**config.mk**
```make
export PLATFORM = ihp-sg13g2
export DESIGN_NAME = simon_sequence_player
export DESIGN_NICKNAME = d
export VERILOG_FILES = /design/src/rtl/simon_sequence_player.sv
export SDC_FILE = /design/constraint.sdc
export NUM_CORES = 1
export LEC_CHECK = 0
export BUFFER_PORTS_ARGS = -buffer_cell sg13g2_buf_2
export CAP_MARGIN = 20
export CORE_MARGIN = 20
export CORE_UTILIZATION = 52
export DETAILED_ROUTE_END_ITERATION = 10
export PLACE_DENSITY = 0.74
export SETUP_SLACK_MARGIN = 0.5
export SLEW_MARGIN = 20
export SYNTH_ARGS = -nofsm -noshare
export SYNTH_HDL_FRONTEND = slang
export SYNTH_SLANG_ARGS = --single-unit
```
**constraint.sdc**
```tcl
create_clock -name clk -period 1.5 [get_ports clk]
set_clock_uncertainty 0.2 [all_clocks]
set_input_delay 0.075 -clock clk [delete_from_list [all_inputs] [get_ports clk]]
set_output_delay 0.075 -clock clk [all_outputs]
set_load 0.03 [all_outputs]
```
**src/rtl/simon_sequence_player.sv**
```systemverilog
`timescale 1ns/1ps
// -----------------------------------------------------------------------------
// simon_sequence_player
//
// Purpose:
//   Presents the Simon Says button sequence on the LED outputs. A 16-bit
//   Fibonacci LFSR (restarted from SEED on every playback) produces one 2-bit
//   symbol per step. Each symbol is lit for ON_CYCLES cycles and followed by
//   a dark gap of OFF_CYCLES cycles. A one-cycle done pulse ends a complete
//   playback. The downstream checker regenerates the same sequence with its
//   own LFSR copy, so SEED and the no-repeat setting must match there.
//
// Handshake:
//   start is a one-cycle request that is honoured only in IDLE (busy low).
//   A start seen while busy is dropped, not queued. abort beats every other
//   input and returns the block to IDLE on the next edge without a done.
//
// Optional feature (compile-time macro SIMON_NO_REPEAT_EN):
//   When defined, a raw symbol equal to the previously emitted symbol is
//   replaced by (raw+1) mod 4. The first symbol of a playback is never altered.
//
// Ports:
//   clk        in   clock
//   rst        in   asynchronous active-high reset
//   start      in   begin a playback (IDLE only)
//   abort      in   stop playback immediately, no done
//   level[5:0] in   symbols to play, sampled with start, clipped to MAX_LEN
//   led_sym    out  current symbol (button 0..3)
//   led_valid  out  high while a symbol is shown
//   sym_index  out  0-based index of the current or last symbol
//   busy       out  high in every state except IDLE
//   done       out  one-cycle pulse after the last gap
// -----------------------------------------------------------------------------
module simon_sequence_player #(
    parameter logic [15:0] SEED       = 16'hACE1,
    parameter int          MAX_LEN    = 32,
    parameter int          ON_CYCLES  = 4,
    parameter int          OFF_CYCLES = 2
) (
    input  logic       clk,
    input  logic       rst,
    input  logic       start,
    input  logic       abort,
    input  logic [5:0] level,
    output logic [1:0] led_sym,
    output logic       led_valid,
    output logic [5:0] sym_index,
    output logic       busy,
    output logic       done
);

    // Dwell counter counts down from (cycles-1) to 0, so it only has to hold
    // max(ON_CYCLES, OFF_CYCLES)-1 and can never wrap.
    localparam int DWELL_MAX = (ON_CYCLES > OFF_CYCLES) ? ON_CYCLES : OFF_CYCLES;
    localparam int CW        = (DWELL_MAX > 1) ? $clog2(DWELL_MAX) : 1;

    localparam logic [CW-1:0] ON_LOAD   = CW'(ON_CYCLES - 1);
    localparam logic [CW-1:0] OFF_LOAD  = CW'(OFF_CYCLES - 1);
    localparam logic [5:0]    MAX_LEN_W = 6'(MAX_LEN);

    typedef enum logic [1:0] {
        ST_IDLE = 2'd0,
        ST_ON   = 2'd1,
        ST_OFF  = 2'd2,
        ST_DONE = 2'd3
    } state_t;

    // Taps 16,14,13,11 expressed on the right-shifting register.
    function automatic logic [15:0] lfsr_step(input logic [15:0] l);
        return {l[0] ^ l[2] ^ l[3] ^ l[5], l[15:1]};
    endfunction

    state_t          state_q;
    logic [15:0]     lfsr_q;
    logic [CW-1:0]   cnt_q;
    logic [5:0]      len_q;
    logic [1:0]      led_sym_q;
    logic            led_valid_q;
    logic [5:0]      sym_index_q;
    logic            busy_q;
    logic            done_q;

    logic [5:0]      len_d;
    logic [1:0]      raw_sym;
    logic [1:0]      next_sym_d;
    logic            last_sym;

    always_comb begin
        len_d    = (level > MAX_LEN_W) ? MAX_LEN_W : level;
        raw_sym  = lfsr_q[1:0];
        last_sym = (sym_index_q == (len_q - 6'd1));
`ifdef SIMON_NO_REPEAT_EN
        // led_sym_q still holds the previously emitted symbol during OFF.
        next_sym_d = (raw_sym == led_sym_q) ? (raw_sym + 2'd1) : raw_sym;
`else
        next_sym_d = raw_sym;
`endif
    end

    always_ff @(posedge clk or posedge rst) begin
        if (rst) begin
            state_q     <= ST_IDLE;
            lfsr_q      <= SEED;
            cnt_q       <= '0;
            len_q       <= '0;
            led_sym_q   <= '0;
            led_valid_q <= 1'b0;
            sym_index_q <= '0;
            busy_q      <= 1'b0;
            done_q      <= 1'b0;
        end else if (abort) begin
            // sym_index and led_sym are left as they were.
            state_q     <= ST_IDLE;
            led_valid_q <= 1'b0;
            busy_q      <= 1'b0;
            done_q      <= 1'b0;
        end else begin
            case (state_q)
                ST_IDLE: begin
                    done_q <= 1'b0;
                    if (start) begin
                        len_q       <= len_d;
                        sym_index_q <= '0;
                        busy_q      <= 1'b1;
                        if (len_d == 6'd0) begin
                            lfsr_q  <= SEED;
                            done_q  <= 1'b1;
                            state_q <= ST_DONE;
                        end else begin
                            // Load SEED and take the first symbol from it in
                            // the same edge; the LFSR advances once on entry.
                            led_sym_q   <= SEED[1:0];
                            led_valid_q <= 1'b1;
                            lfsr_q      <= lfsr_step(SEED);
                            cnt_q       <= ON_LOAD;
                            state_q     <= ST_ON;
                        end
                    end
                end
                ST_ON: begin
                    if (cnt_q == '0) begin
                        led_valid_q <= 1'b0;
                        cnt_q       <= OFF_LOAD;
                        state_q     <= ST_OFF;
                    end else begin
                        cnt_q <= cnt_q - 1'b1;
                    end
                end
                ST_OFF: begin
                    if (cnt_q == '0) begin
                        if (last_sym) begin
                            done_q  <= 1'b1;
                            state_q <= ST_DONE;
                        end else begin
                            sym_index_q <= sym_index_q + 6'd1;
                            led_sym_q   <= next_sym_d;
                            led_valid_q <= 1'b1;
                            lfsr_q      <= lfsr_step(lfsr_q);
                            cnt_q       <= ON_LOAD;
                            state_q     <= ST_ON;
                        end
                    end else begin
                        cnt_q <= cnt_q - 1'b1;
                    end
                end
                ST_DONE: begin
                    done_q  <= 1'b0;
                    busy_q  <= 1'b0;
                    state_q <= ST_IDLE;
                end
                default: begin
                    state_q     <= ST_IDLE;
                    led_valid_q <= 1'b0;
                    busy_q      <= 1'b0;
                    done_q      <= 1'b0;
                end
            endcase
        end
    end

    assign led_sym   = led_sym_q;
    assign led_valid = led_valid_q;
    assign sym_index = sym_index_q;
    assign busy      = busy_q;
    assign done      = done_q;

endmodule

```
==> results of run 1 <==
worst max-delay path, cell delays in order, from the launching register on:
cell	delay (ns)
dfrbpq_2	0.21
nor4_2	0.17
buf_1	0.12
and2_1	0.10
a221oi_1	0.10
nor4_2	0.16
buf_2	0.13
nor2_2	0.04
buf_8	0.09
mux2_1	0.14
cells by family after synthesis:
logic type	count (synthesis)	synth area share, %
flip-flops	37	48.4
AO/OA/AOI/OAI	54	14.1
AND/OR/NAND/NOR	93	22.8
XOR/XNOR	7	2.71
multiplexers	17	8.23
buffers and inverters	17	3.73
layout by cell type (no fill, tap or decap), types with 2 or more instances in the layout:
cell type	n
dlygate4sd3_1	10
or3_1	3
a22oi_1	9
nor4_1	2
buf_1	35
nor3_1	4
nand4_1	3
nand2b_1	13
nor4_2	2
inv_1	6
nand3_1	8
a21oi_1	17
nor2b_1	2
inv_4	2
dfrbpq_1	29
o21ai_1	22
buf_8	7
nand2_2	3
nor2_1	14
xor2_1	2
mux2_1	17
nand2_1	16
buf_2	35
nor3_2	5
and2_1	9
nor2b_2	2
buf_4	13
a221oi_1	3
nor2_2	4
a21o_1	2
xnor2_1	5
dfrbpq_2	8
final timing paths:
path / from / end / slack (ns)
setup / recovery: len_q[0]$_DFFE_PP0P_ / lfsr_q[9]$_DFFE_PP0P_ / -0.07
hold / removal: level[5] / state_q[1]$_DFFE_PP0P_ / -0.07
setup reg to reg: len_q[0]$_DFFE_PP0P_ / lfsr_q[9]$_DFFE_PP0P_ / -0.07
hold reg to reg: lfsr_q[4]$_DFFE_PP0P_ / lfsr_q[3]$_DFFE_PP0P_ / 0.11
max in group asynchronous: rst / sym_index[2]$_DFFE_PP0P_ / 0.57
min in group asynchronous: rst / led_valid$_DFFE_PP0P_ / 0.03
layout make-up:
type	count	area, µm²	share of cell area [%]
inverter	6	45.4	0.940
multi-input combinational	171	1850	38.3
clock buffer	12	152	3.16
timing repair buffer	88	936	19.4
sequential	37	1830	37.9
clock inverter	3	16.3	0.338
what timing repair did:
action                                 4_1_cts  5_1_grt
setup endpoints to repair                   36       49
pin swaps                                   13        4
setup buffers                                7        7
endpoints found under the hold margin       15        6
gates resized for setup                     19       22
hold buffers                                 9        1
metal layers:
layer | vias to the layer above | global-route usage [%] | part of all wire (%)
Metal5 | - | 0 | 0.24
Metal1 | 1011 | - | -
Metal3 | 49 | 10.8 | 43
Metal4 | 3 | 0 | 3.5
Metal2 | 860 | 16.3 | 53
power by group through the flow:
stage          combinational [mW]  clock (mW)  sequential [mW]
2_1_floorplan               0.445           0             1.74
3_3_place_gp                0.661           0             1.72
3_5_place_dp                0.678           0             1.72
4_1_cts                     0.744       0.496             1.71
5_1_grt                     0.899       0.539             1.74
6_report                    0.829       0.485             1.72
cells in the mapped netlist, drive strengths merged (2+ instances only):
cell type and count:
a21oi 18, a21o 2, buf 11, a221oi 3, o21ai 22, a22oi 9
xor2 2, nor2 18, mux2 17, nand3 8, nor4 4, inv 6
and2 10, xnor2 5, nand2b 13, nor3 9, or3 3, nor2b 4
dfrbpq 37, nand2 19, nand4 3
registers in the layout (all words and copies together), names as in the netlist:
| signal | count |
|---|---|
| state_q | 2 |
| led_valid | 1 |
| led_sym | 2 |
| busy | 1 |
| sym_index | 6 |
| lfsr_q | 16 |
| done | 1 |
| cnt_q | 2 |
| len_q | 6 |
per-stage QoR:
step / TNS (ns) / cells / area, µm² / setup WS, ns
after floorplan: 0 / 225 / 3800 / 0.00800
after global placement: -0.699 / 278 / 4200 / -0.0719
after detailed placement: -1.05 / 278 / 4200 / -0.106
after CTS: -0.302 / 309 / 4660 / -0.0288
after global routing: -3.04 / 317 / 4820 / -0.135
final: -1.24 / 317 / 4820 / -0.0708
==> impl_metrics.tcl, run 1 <==
set metrics [dict create \
    status "complete, but fails checks" \
    violations "negative hold slack, negative setup slack" \
    criticalPathCategory "reg2reg" \
    clock-sinks 37 \
    maxSlewViolCount 0 \
    ant_nets 0 \
    rsz0062_at_grt "true" \
    grt_pass1_vias 1917 \
    metal4_length_um 265 \
    synth_top_area_share_pct 48.4 \
    syn_inst 225 \
    metal3_length_um 3260 \
    synth_nets 235 \
    clockBufferDepth 2 \
    ys_ff_latch 37 \
    r2r_cells 9 \
    ys.flop_type "dfrbpq_1" \
    drt_wl_total_um 7560 \
    hold_viol_final 1 \
    ios 21 \
    drt_iter0_markers 174 \
    firstDrtPassIters 4 \
    grt_overflow 0 \
    tap_cells 0 \
    cp.required_ns 1.40 \
    initial_core_util_pct 55.9 \
    power_density_nw_per_um2 629 \
    vias_per_cell 6.07 \
    grt_pass1_wl_um 11600 \
    clockRootBuffer "buf_4" \
    track_usage_pct 6.62 \
    antenna_found_initial 0 \
    setup_slack_ns -0.0708 \
    fin_crit_ns 1.57 \
    dr_total_vias 1923 \
    grt_max_degree 9 \
    totalPowerFinal_mw 3.03 \
    rows 21 \
    chipWidth_um 125 \
    gp_congestion 0.488 \
    holdWs_ns -0.0677 \
    die_h_um 125 \
    p_sw_uw 758 \
    sw_frac_of_total_pct 25.0 \
    synth_area_leader_cell "dfrbpq_1" \
    crit_arrival_ns 1.47 \
    num_antenna_cells 0 \
    cts_tree "done" \
    p_leak_nw 154 \
    htree_levels 3 \
    fin_nets 323 \
    wl_metal2_um 4010 \
    drv_fanout 0 \
    clkLatencyLatePin_ns 0.22 \
    wire_per_inst_um 23.8 \
    dp.final_hpwl_um 5230 \
    ir_drop_uv 6420 \
    comb_power_share_pct 27.3 \
    cts_buffers 9 \
    cap_viol_max_count 0 \
    pwr-share-seq_pct 56.7 \
    relSlewSlack_pct 90.0 \
    die_area_um2 15600 \
    fill_cells 295 \
    drc_errors 0 \
    hold_depth 4 \
    power.internal_mw 2.28 \
    synthTopCellsByArea "dfrbpq_1 (48%), mux2_1 (8.2%), o21ai_1 (5.3%), a21oi_1 (4.4%), nand2_1 (3.5%)" \
    seq_area_frac_synth_pct 48.4 \
    syn_to_final_growth_pct 28.7 \
    cp-start-kind "register" \
    p_clk_share_pct 16.0 \
    crit_path_end_kind "register" \
    utilization_pct 71.9 \
    ys_warn_count 1 \
    ys_types 31 \
    post-route-period-util_pct 105 \
    fmax_mhz 637 \
    path_clk_slew_ns 0.05 \
    synth_area_um2 3750 \
    hold_path.class "in2reg" \
    finalSetupViolCount 25 \
    syn_avg_cell_area_um2 16.7 \
    worst_slew_pin_slew_ns 0.250 \
    cp_max_fo 8 \
    drive_above_1_share_pct 26.5 \
    io_buffers 20 \
    core_um2 6710 \
]
(Power assumes the default switching activity.)
==> run 2: changes to the inputs <==
Settings changed: ABC_CLOCK_PERIOD_IN_PS from default to 1500, CTS_BUF_LIST from default to sg13g2_buf_2 sg13g2_buf_4 sg13g2_buf_8.
==> impl_metrics.tcl, run 2 (same netlist as run 1, synthesis figures left out) <==
set metrics [dict create \
    status "complete, but fails checks" \
    violations "negative hold slack, negative setup slack" \
    regMostFlops "lfsr_q" \
    dr_total_vias 1927 \
    rsz0062_at_grt "true" \
    cap_viol_max_count 0 \
    regArea_um2 1830 \
    clockRootBuffer "buf_4" \
    post-route-period-util_pct 105 \
    fill_cells 291 \
    drv_fanout 0 \
    chipWidth_um 125 \
    min_from "level[5]" \
    num_antenna_cells 0 \
    cp.required_ns 1.41 \
    grt_pass1_wl_um 11700 \
    worst_slew_pin_slew_ns 0.247 \
    r2r-end "lfsr_q[10]$_DFFE_PP1P_" \
    grt_overflow 0 \
    crit_buf_inv 5 \
    crit_path_end_kind "register" \
    setup_tns_ns -1.20 \
    worst_path_dominant_cell_family "buffers and inverters" \
    metal3_length_um 3240 \
    utilization_pct 72.2 \
    dp.final_hpwl_um 5230 \
    die_h_um 125 \
    grt_pass1_vias 1939 \
    cp-start-kind "register" \
    fin_crit_ns 1.58 \
    wire_per_inst_um 23.9 \
    crit_arrival_ns 1.49 \
    hold_viol_final 1 \
    drc_errors 0 \
    drt_wl_total_um 7570 \
    clkLatencyLatePin_ns 0.22 \
    htree_levels 3 \
    firstDrtPassIters 4 \
    rows 21 \
    antenna_found_initial 0 \
    hold_depth 4 \
    die_area_um2 15600 \
    power_density_nw_per_um2 631 \
    hold_end "state_q[1]$_DFFE_PP0P_" \
    clock-sinks 37 \
    relSlewSlack_pct 90.2 \
    r2r_cells 10 \
    fin_nets 323 \
    final_common_cell "buf_2" \
    crit_chain "nor4_2 > buf_1 > and2_1 > a221oi_1 > buf_1 > nor3_2 > buf_2 > buf_1 > buf_1 > o21ai_1" \
    multiInputGateArea_um2 1860 \
    p_leak_nw 154 \
    cp_slowest_cell "dfrbpq_2" \
    final_cell_area_um2 4840 \
    tap_cells 0 \
    syn_to_final_growth_pct 29.2 \
    clockBufferDepth 2 \
    wl_metal2_um 4070 \
    crit_top_cell "buf_1" \
    largest_reg_flops 16 \
    ios 21 \
    drive_above_1_share_pct 28.1 \
    drt_iter0_markers 187 \
    finalSetupViolCount 26 \
    core_um2 6710 \
    gp_congestion 0.488 \
    ir_drop_uv 7080 \
    fmax_mhz 633 \
    ant_nets 0 \
    r2r_slack_ns -0.08 \
    slowest_delay_ns 0.21 \
    reg2reg_from "len_q[0]$_DFFE_PP0P_" \
    maxSlewViolCount 0 \
    grt_max_degree 9 \
    io_buffers 20 \
    cp_max_fo 4 \
    hold_path.class "in2reg" \
    holdWs_ns -0.0651 \
    path_clk_slew_ns 0.05 \
    initial_core_util_pct 55.9 \
    vias_per_cell 6.08 \
    place_area_um2 4200 \
    cts_tree "done" \
    setup_slack_ns -0.0808 \
    criticalPathCategory "reg2reg" \
    dp_slack_ns -0.106 \
    track_usage_pct 6.64 \
    metal4_length_um 251 \
    cts_buffers 9 \
    final_cell_mix "buf_2 (38), buf_1 (32), dfrbpq_1 (29)" \
]
run 2: cell types whose count changed in the layout (fill, tap and decap cells not counted):
cell / change
a21oi_1: -1
a21oi_2: +1
buf_1: -3
buf_2: +3
nor3_1: -1
nor3_2: +1
run 2: repair_timing:
item	4_1_cts	5_1_grt
gates resized for setup	20	23
pin swaps	14	3
hold buffers	9	1
setup endpoints to repair	36	49
hold endpoints to repair	15	6
setup buffers	7	7
run 2: worst max path at each step:
stage	depth (start not counted)	slack [ns]	start	to
finish	10	-0.08	len_q[0]$_DFFE_PP0P_	lfsr_q[10]$_DFFE_PP1P_
global route	10	-0.13	len_q[0]$_DFFE_PP0P_	lfsr_q[1]$_DFFE_PP0P_
CTS	9	-0.03	len_q[3]$_DFFE_PP0P_	lfsr_q[4]$_DFFE_PP0P_
detailed placement	7	-0.11	len_q[3]$_DFFE_PP0P_	lfsr_q[14]$_DFFE_PP0P_
global placement	7	-0.07	len_q[3]$_DFFE_PP0P_	sym_index[5]$_DFFE_PP0P_
floorplan	7	0.008	sym_index[3]$_DFFE_PP0P_	led_sym[0]$_DFFE_PP0P_
run 2: metrics by stage:
step | total power, mW | std cells
6_report | 3.06 | 317
5_1_grt | 3.19 | 317
4_1_cts | 2.97 | 309
3_5_place_dp | 2.40 | 278
3_3_place_gp | 2.38 | 278
2_1_floorplan | 2.18 | 225
run 2: cell type report:
type / instances / area share, %
clock buffer: 12 / 3.26
clock inverter: 3 / 0.337
inverter: 6 / 0.937
multi-input combinational: 171 / 38.4
sequential: 37 / 37.7
timing repair buffer: 88 / 19.3
run 2: where the power goes:
group	internal, mW	switching (mW)
clock network	0.264	0.238
registers	1.61	0.112
logic	0.422	0.414
total	2.29	0.764
run 2: worst register-to-register path, stage delays in order (launching register included):
cell and delay (ns):
dfrbpq_2 0.21, nor4_2 0.17, buf_1 0.12, and2_1 0.10, a221oi_1 0.10, buf_1 0.10
nor3_2 0.12, buf_2 0.14, buf_1 0.08, buf_1 0.07, o21ai_1 0.06
run 2: layer usage:
layer / vias to the layer above / GRT usage [%] / share of wire, %
Metal4: 4 / 0 / 3.3
Metal5: - / 0 / 0.079
Metal3: 59 / 10.9 / 43
Metal2: 856 / 16.3 / 54
Metal1: 1008 / - / -
==> run 3: changes to the inputs <==
Settings changed: CORE_UTILIZATION 52 to 54, PLACE_DENSITY 0.74 to 0.77.
==> impl_metrics.tcl, run 3 (same netlist as run 1, synthesis figures left out) <==
set metrics [dict create \
    violations "negative hold slack, negative setup slack" \
    p_leak_nw 147 \
    setup_tns_ns -1.37 \
    fin_nets 320 \
    io_buffers 20 \
    crit_buf_inv 3 \
    syn_to_final_growth_pct 27.6 \
    final_common_cell "buf_1" \
    regMostFlops "lfsr_q" \
    die_area_um2 15200 \
    power_density_nw_per_um2 625 \
    cp.required_ns 1.39 \
    dr_total_vias 1953 \
    hold_viol_final 1 \
    clock-sinks 37 \
    initial_core_util_pct 56.9 \
    crit_path_end_kind "register" \
    drt_iter0_markers 97 \
    hold_path.class "in2reg" \
    status "complete, but fails checks" \
    crit_arrival_ns 1.48 \
    vias_per_cell 6.20 \
    cts_buffers 9 \
    cp-start-kind "register" \
    instances_no_fill 315 \
    ant_nets 0 \
    rsz0062_at_grt "true" \
    htree_levels 3 \
    dp_cells 277 \
    num_antenna_cells 0 \
    fmax_mhz 631 \
    wire_per_inst_um 23.7 \
    cp_slowest_cell "dfrbpq_2" \
    maxSlewViolCount 0 \
    worst_slew_pin_slew_ns 0.297 \
    fill_cells 298 \
    drc_errors 0 \
    drive_above_1_share_pct 26.0 \
    rows 21 \
    drt_wl_total_um 7480 \
    grt_pass1_wl_um 11600 \
    grt_overflow 0 \
    holdWs_ns -0.0357 \
    largest_reg_flops 16 \
    cp_max_fo 7 \
    track_usage_pct 6.67 \
    grt_max_degree 9 \
    slowest_delay_ns 0.20 \
    clockRootBuffer "buf_4" \
    core_um2 6590 \
    clkLatencyLatePin_ns 0.22 \
    post-route-period-util_pct 106 \
    crit_chain "nor4_2 > buf_2 > and2_1 > a221oi_1 > nor3_2 > buf_2 > buf_8 > a22oi_1 > o21ai_1" \
    worst_path_dominant_cell_family "simple AND/OR/NAND/NOR gates" \
    dp.final_hpwl_um 5040 \
    final_cell_mix "buf_1 (39), dfrbpq_1 (31), buf_2 (31)" \
    cap_viol_max_count 0 \
    crit_top_cell "buf_2" \
    firstDrtPassIters 4 \
    antenna_found_initial 0 \
    criticalPathCategory "reg2reg" \
    finalSetupViolCount 27 \
    grt_pass1_vias 1952 \
    relSlewSlack_pct 88.2 \
    clockBufferDepth 2 \
    path_clk_slew_ns 0.05 \
    ir_drop_uv 4780 \
    drv_fanout 0 \
    regArea_um2 1820 \
    cts_tree "done" \
    gp_congestion 0.498 \
    chipWidth_um 123 \
    fin_crit_ns 1.58 \
    tap_cells 0 \
    utilization_pct 72.6 \
    die_h_um 123 \
    multiInputGateArea_um2 1870 \
    ios 21 \
    setup_slack_ns -0.0841 \
]
[run 3: changes by cell type in the layout (fill, tap and decap cells not counted), sizes merged]
cell         before  now
buf              90   89
dlygate4sd3      10    9
[run 3: routing by layer]
layer	global-route usage (%)	wire (µm)	vias up
Metal1	-	-	998
Metal2	16.8	4070	919
Metal3	10.6	3290	34
Metal4	0.0615	102	2
Metal5	0	10	-
[run 3: final timing paths]
check | from | end | slack (ns) | cells after the start
max | len_q[0]$_DFFE_PP0P_ | lfsr_q[5]$_DFFE_PP1P_ | -0.08 | 9
min | level[5] | state_q[1]$_DFFE_PP0P_ | -0.04 | 4
max reg2reg | len_q[0]$_DFFE_PP0P_ | lfsr_q[5]$_DFFE_PP1P_ | -0.08 | 9
min reg2reg | lfsr_q[7]$_DFFE_PP1P_ | lfsr_q[6]$_DFFE_PP1P_ | 0.10 | 2
max in group asynchronous | rst | lfsr_q[9]$_DFFE_PP0P_ | 0.77 | 3
min in group asynchronous | rst | cnt_q[1]$_DFFE_PP0P_ | 0.01 | 3
[run 3: tightest hold or removal path, cell delays in order]
cell	delay, ns
buf_2	0.06
nor4_1	0.07
nand3_1	0.08
a221oi_1	0.07
[run 3: timing repair]
| item | CTS | global route |
|---|---|---|
| resized for setup | 11 | 25 |
| hold buffers | 6 | 3 |
| endpoints found under the hold margin | 12 | 10 |
| setup endpoints to repair | 36 | 39 |
| setup buffers | 6 | 7 |
| pin swaps | 6 | 10 |
[run 3: stage by stage]
step	power (mW)	area [µm²]	setup slack, ns
floorplan	2.18	3800	0.00800
global placement	2.38	4210	-0.0398
detailed placement	2.39	4210	-0.0726
CTS	2.93	4570	-0.0550
global route	3.13	4780	-0.157
finish	2.99	4780	-0.0841
[run 3: report_power, final]
| part | total (mW) | switching (mW) | internal (mW) |
|---|---|---|---|
| clock network | 0.513 | 0.236 | 0.276 |
| registers | 1.71 | 0.108 | 1.60 |
| logic | 0.766 | 0.402 | 0.364 |
| total | 2.99 | 0.746 | 2.25 |
[run 3: cell type report]
cell class | instances | share of cell area [%]
Multi-Input combinational cell | 171 | 39.1
Clock inverter | 3 | 0.341
Timing Repair Buffer | 85 | 18.1
Clock buffer | 13 | 3.49
Sequential cell | 37 | 38.1
Inverter | 6 | 0.872
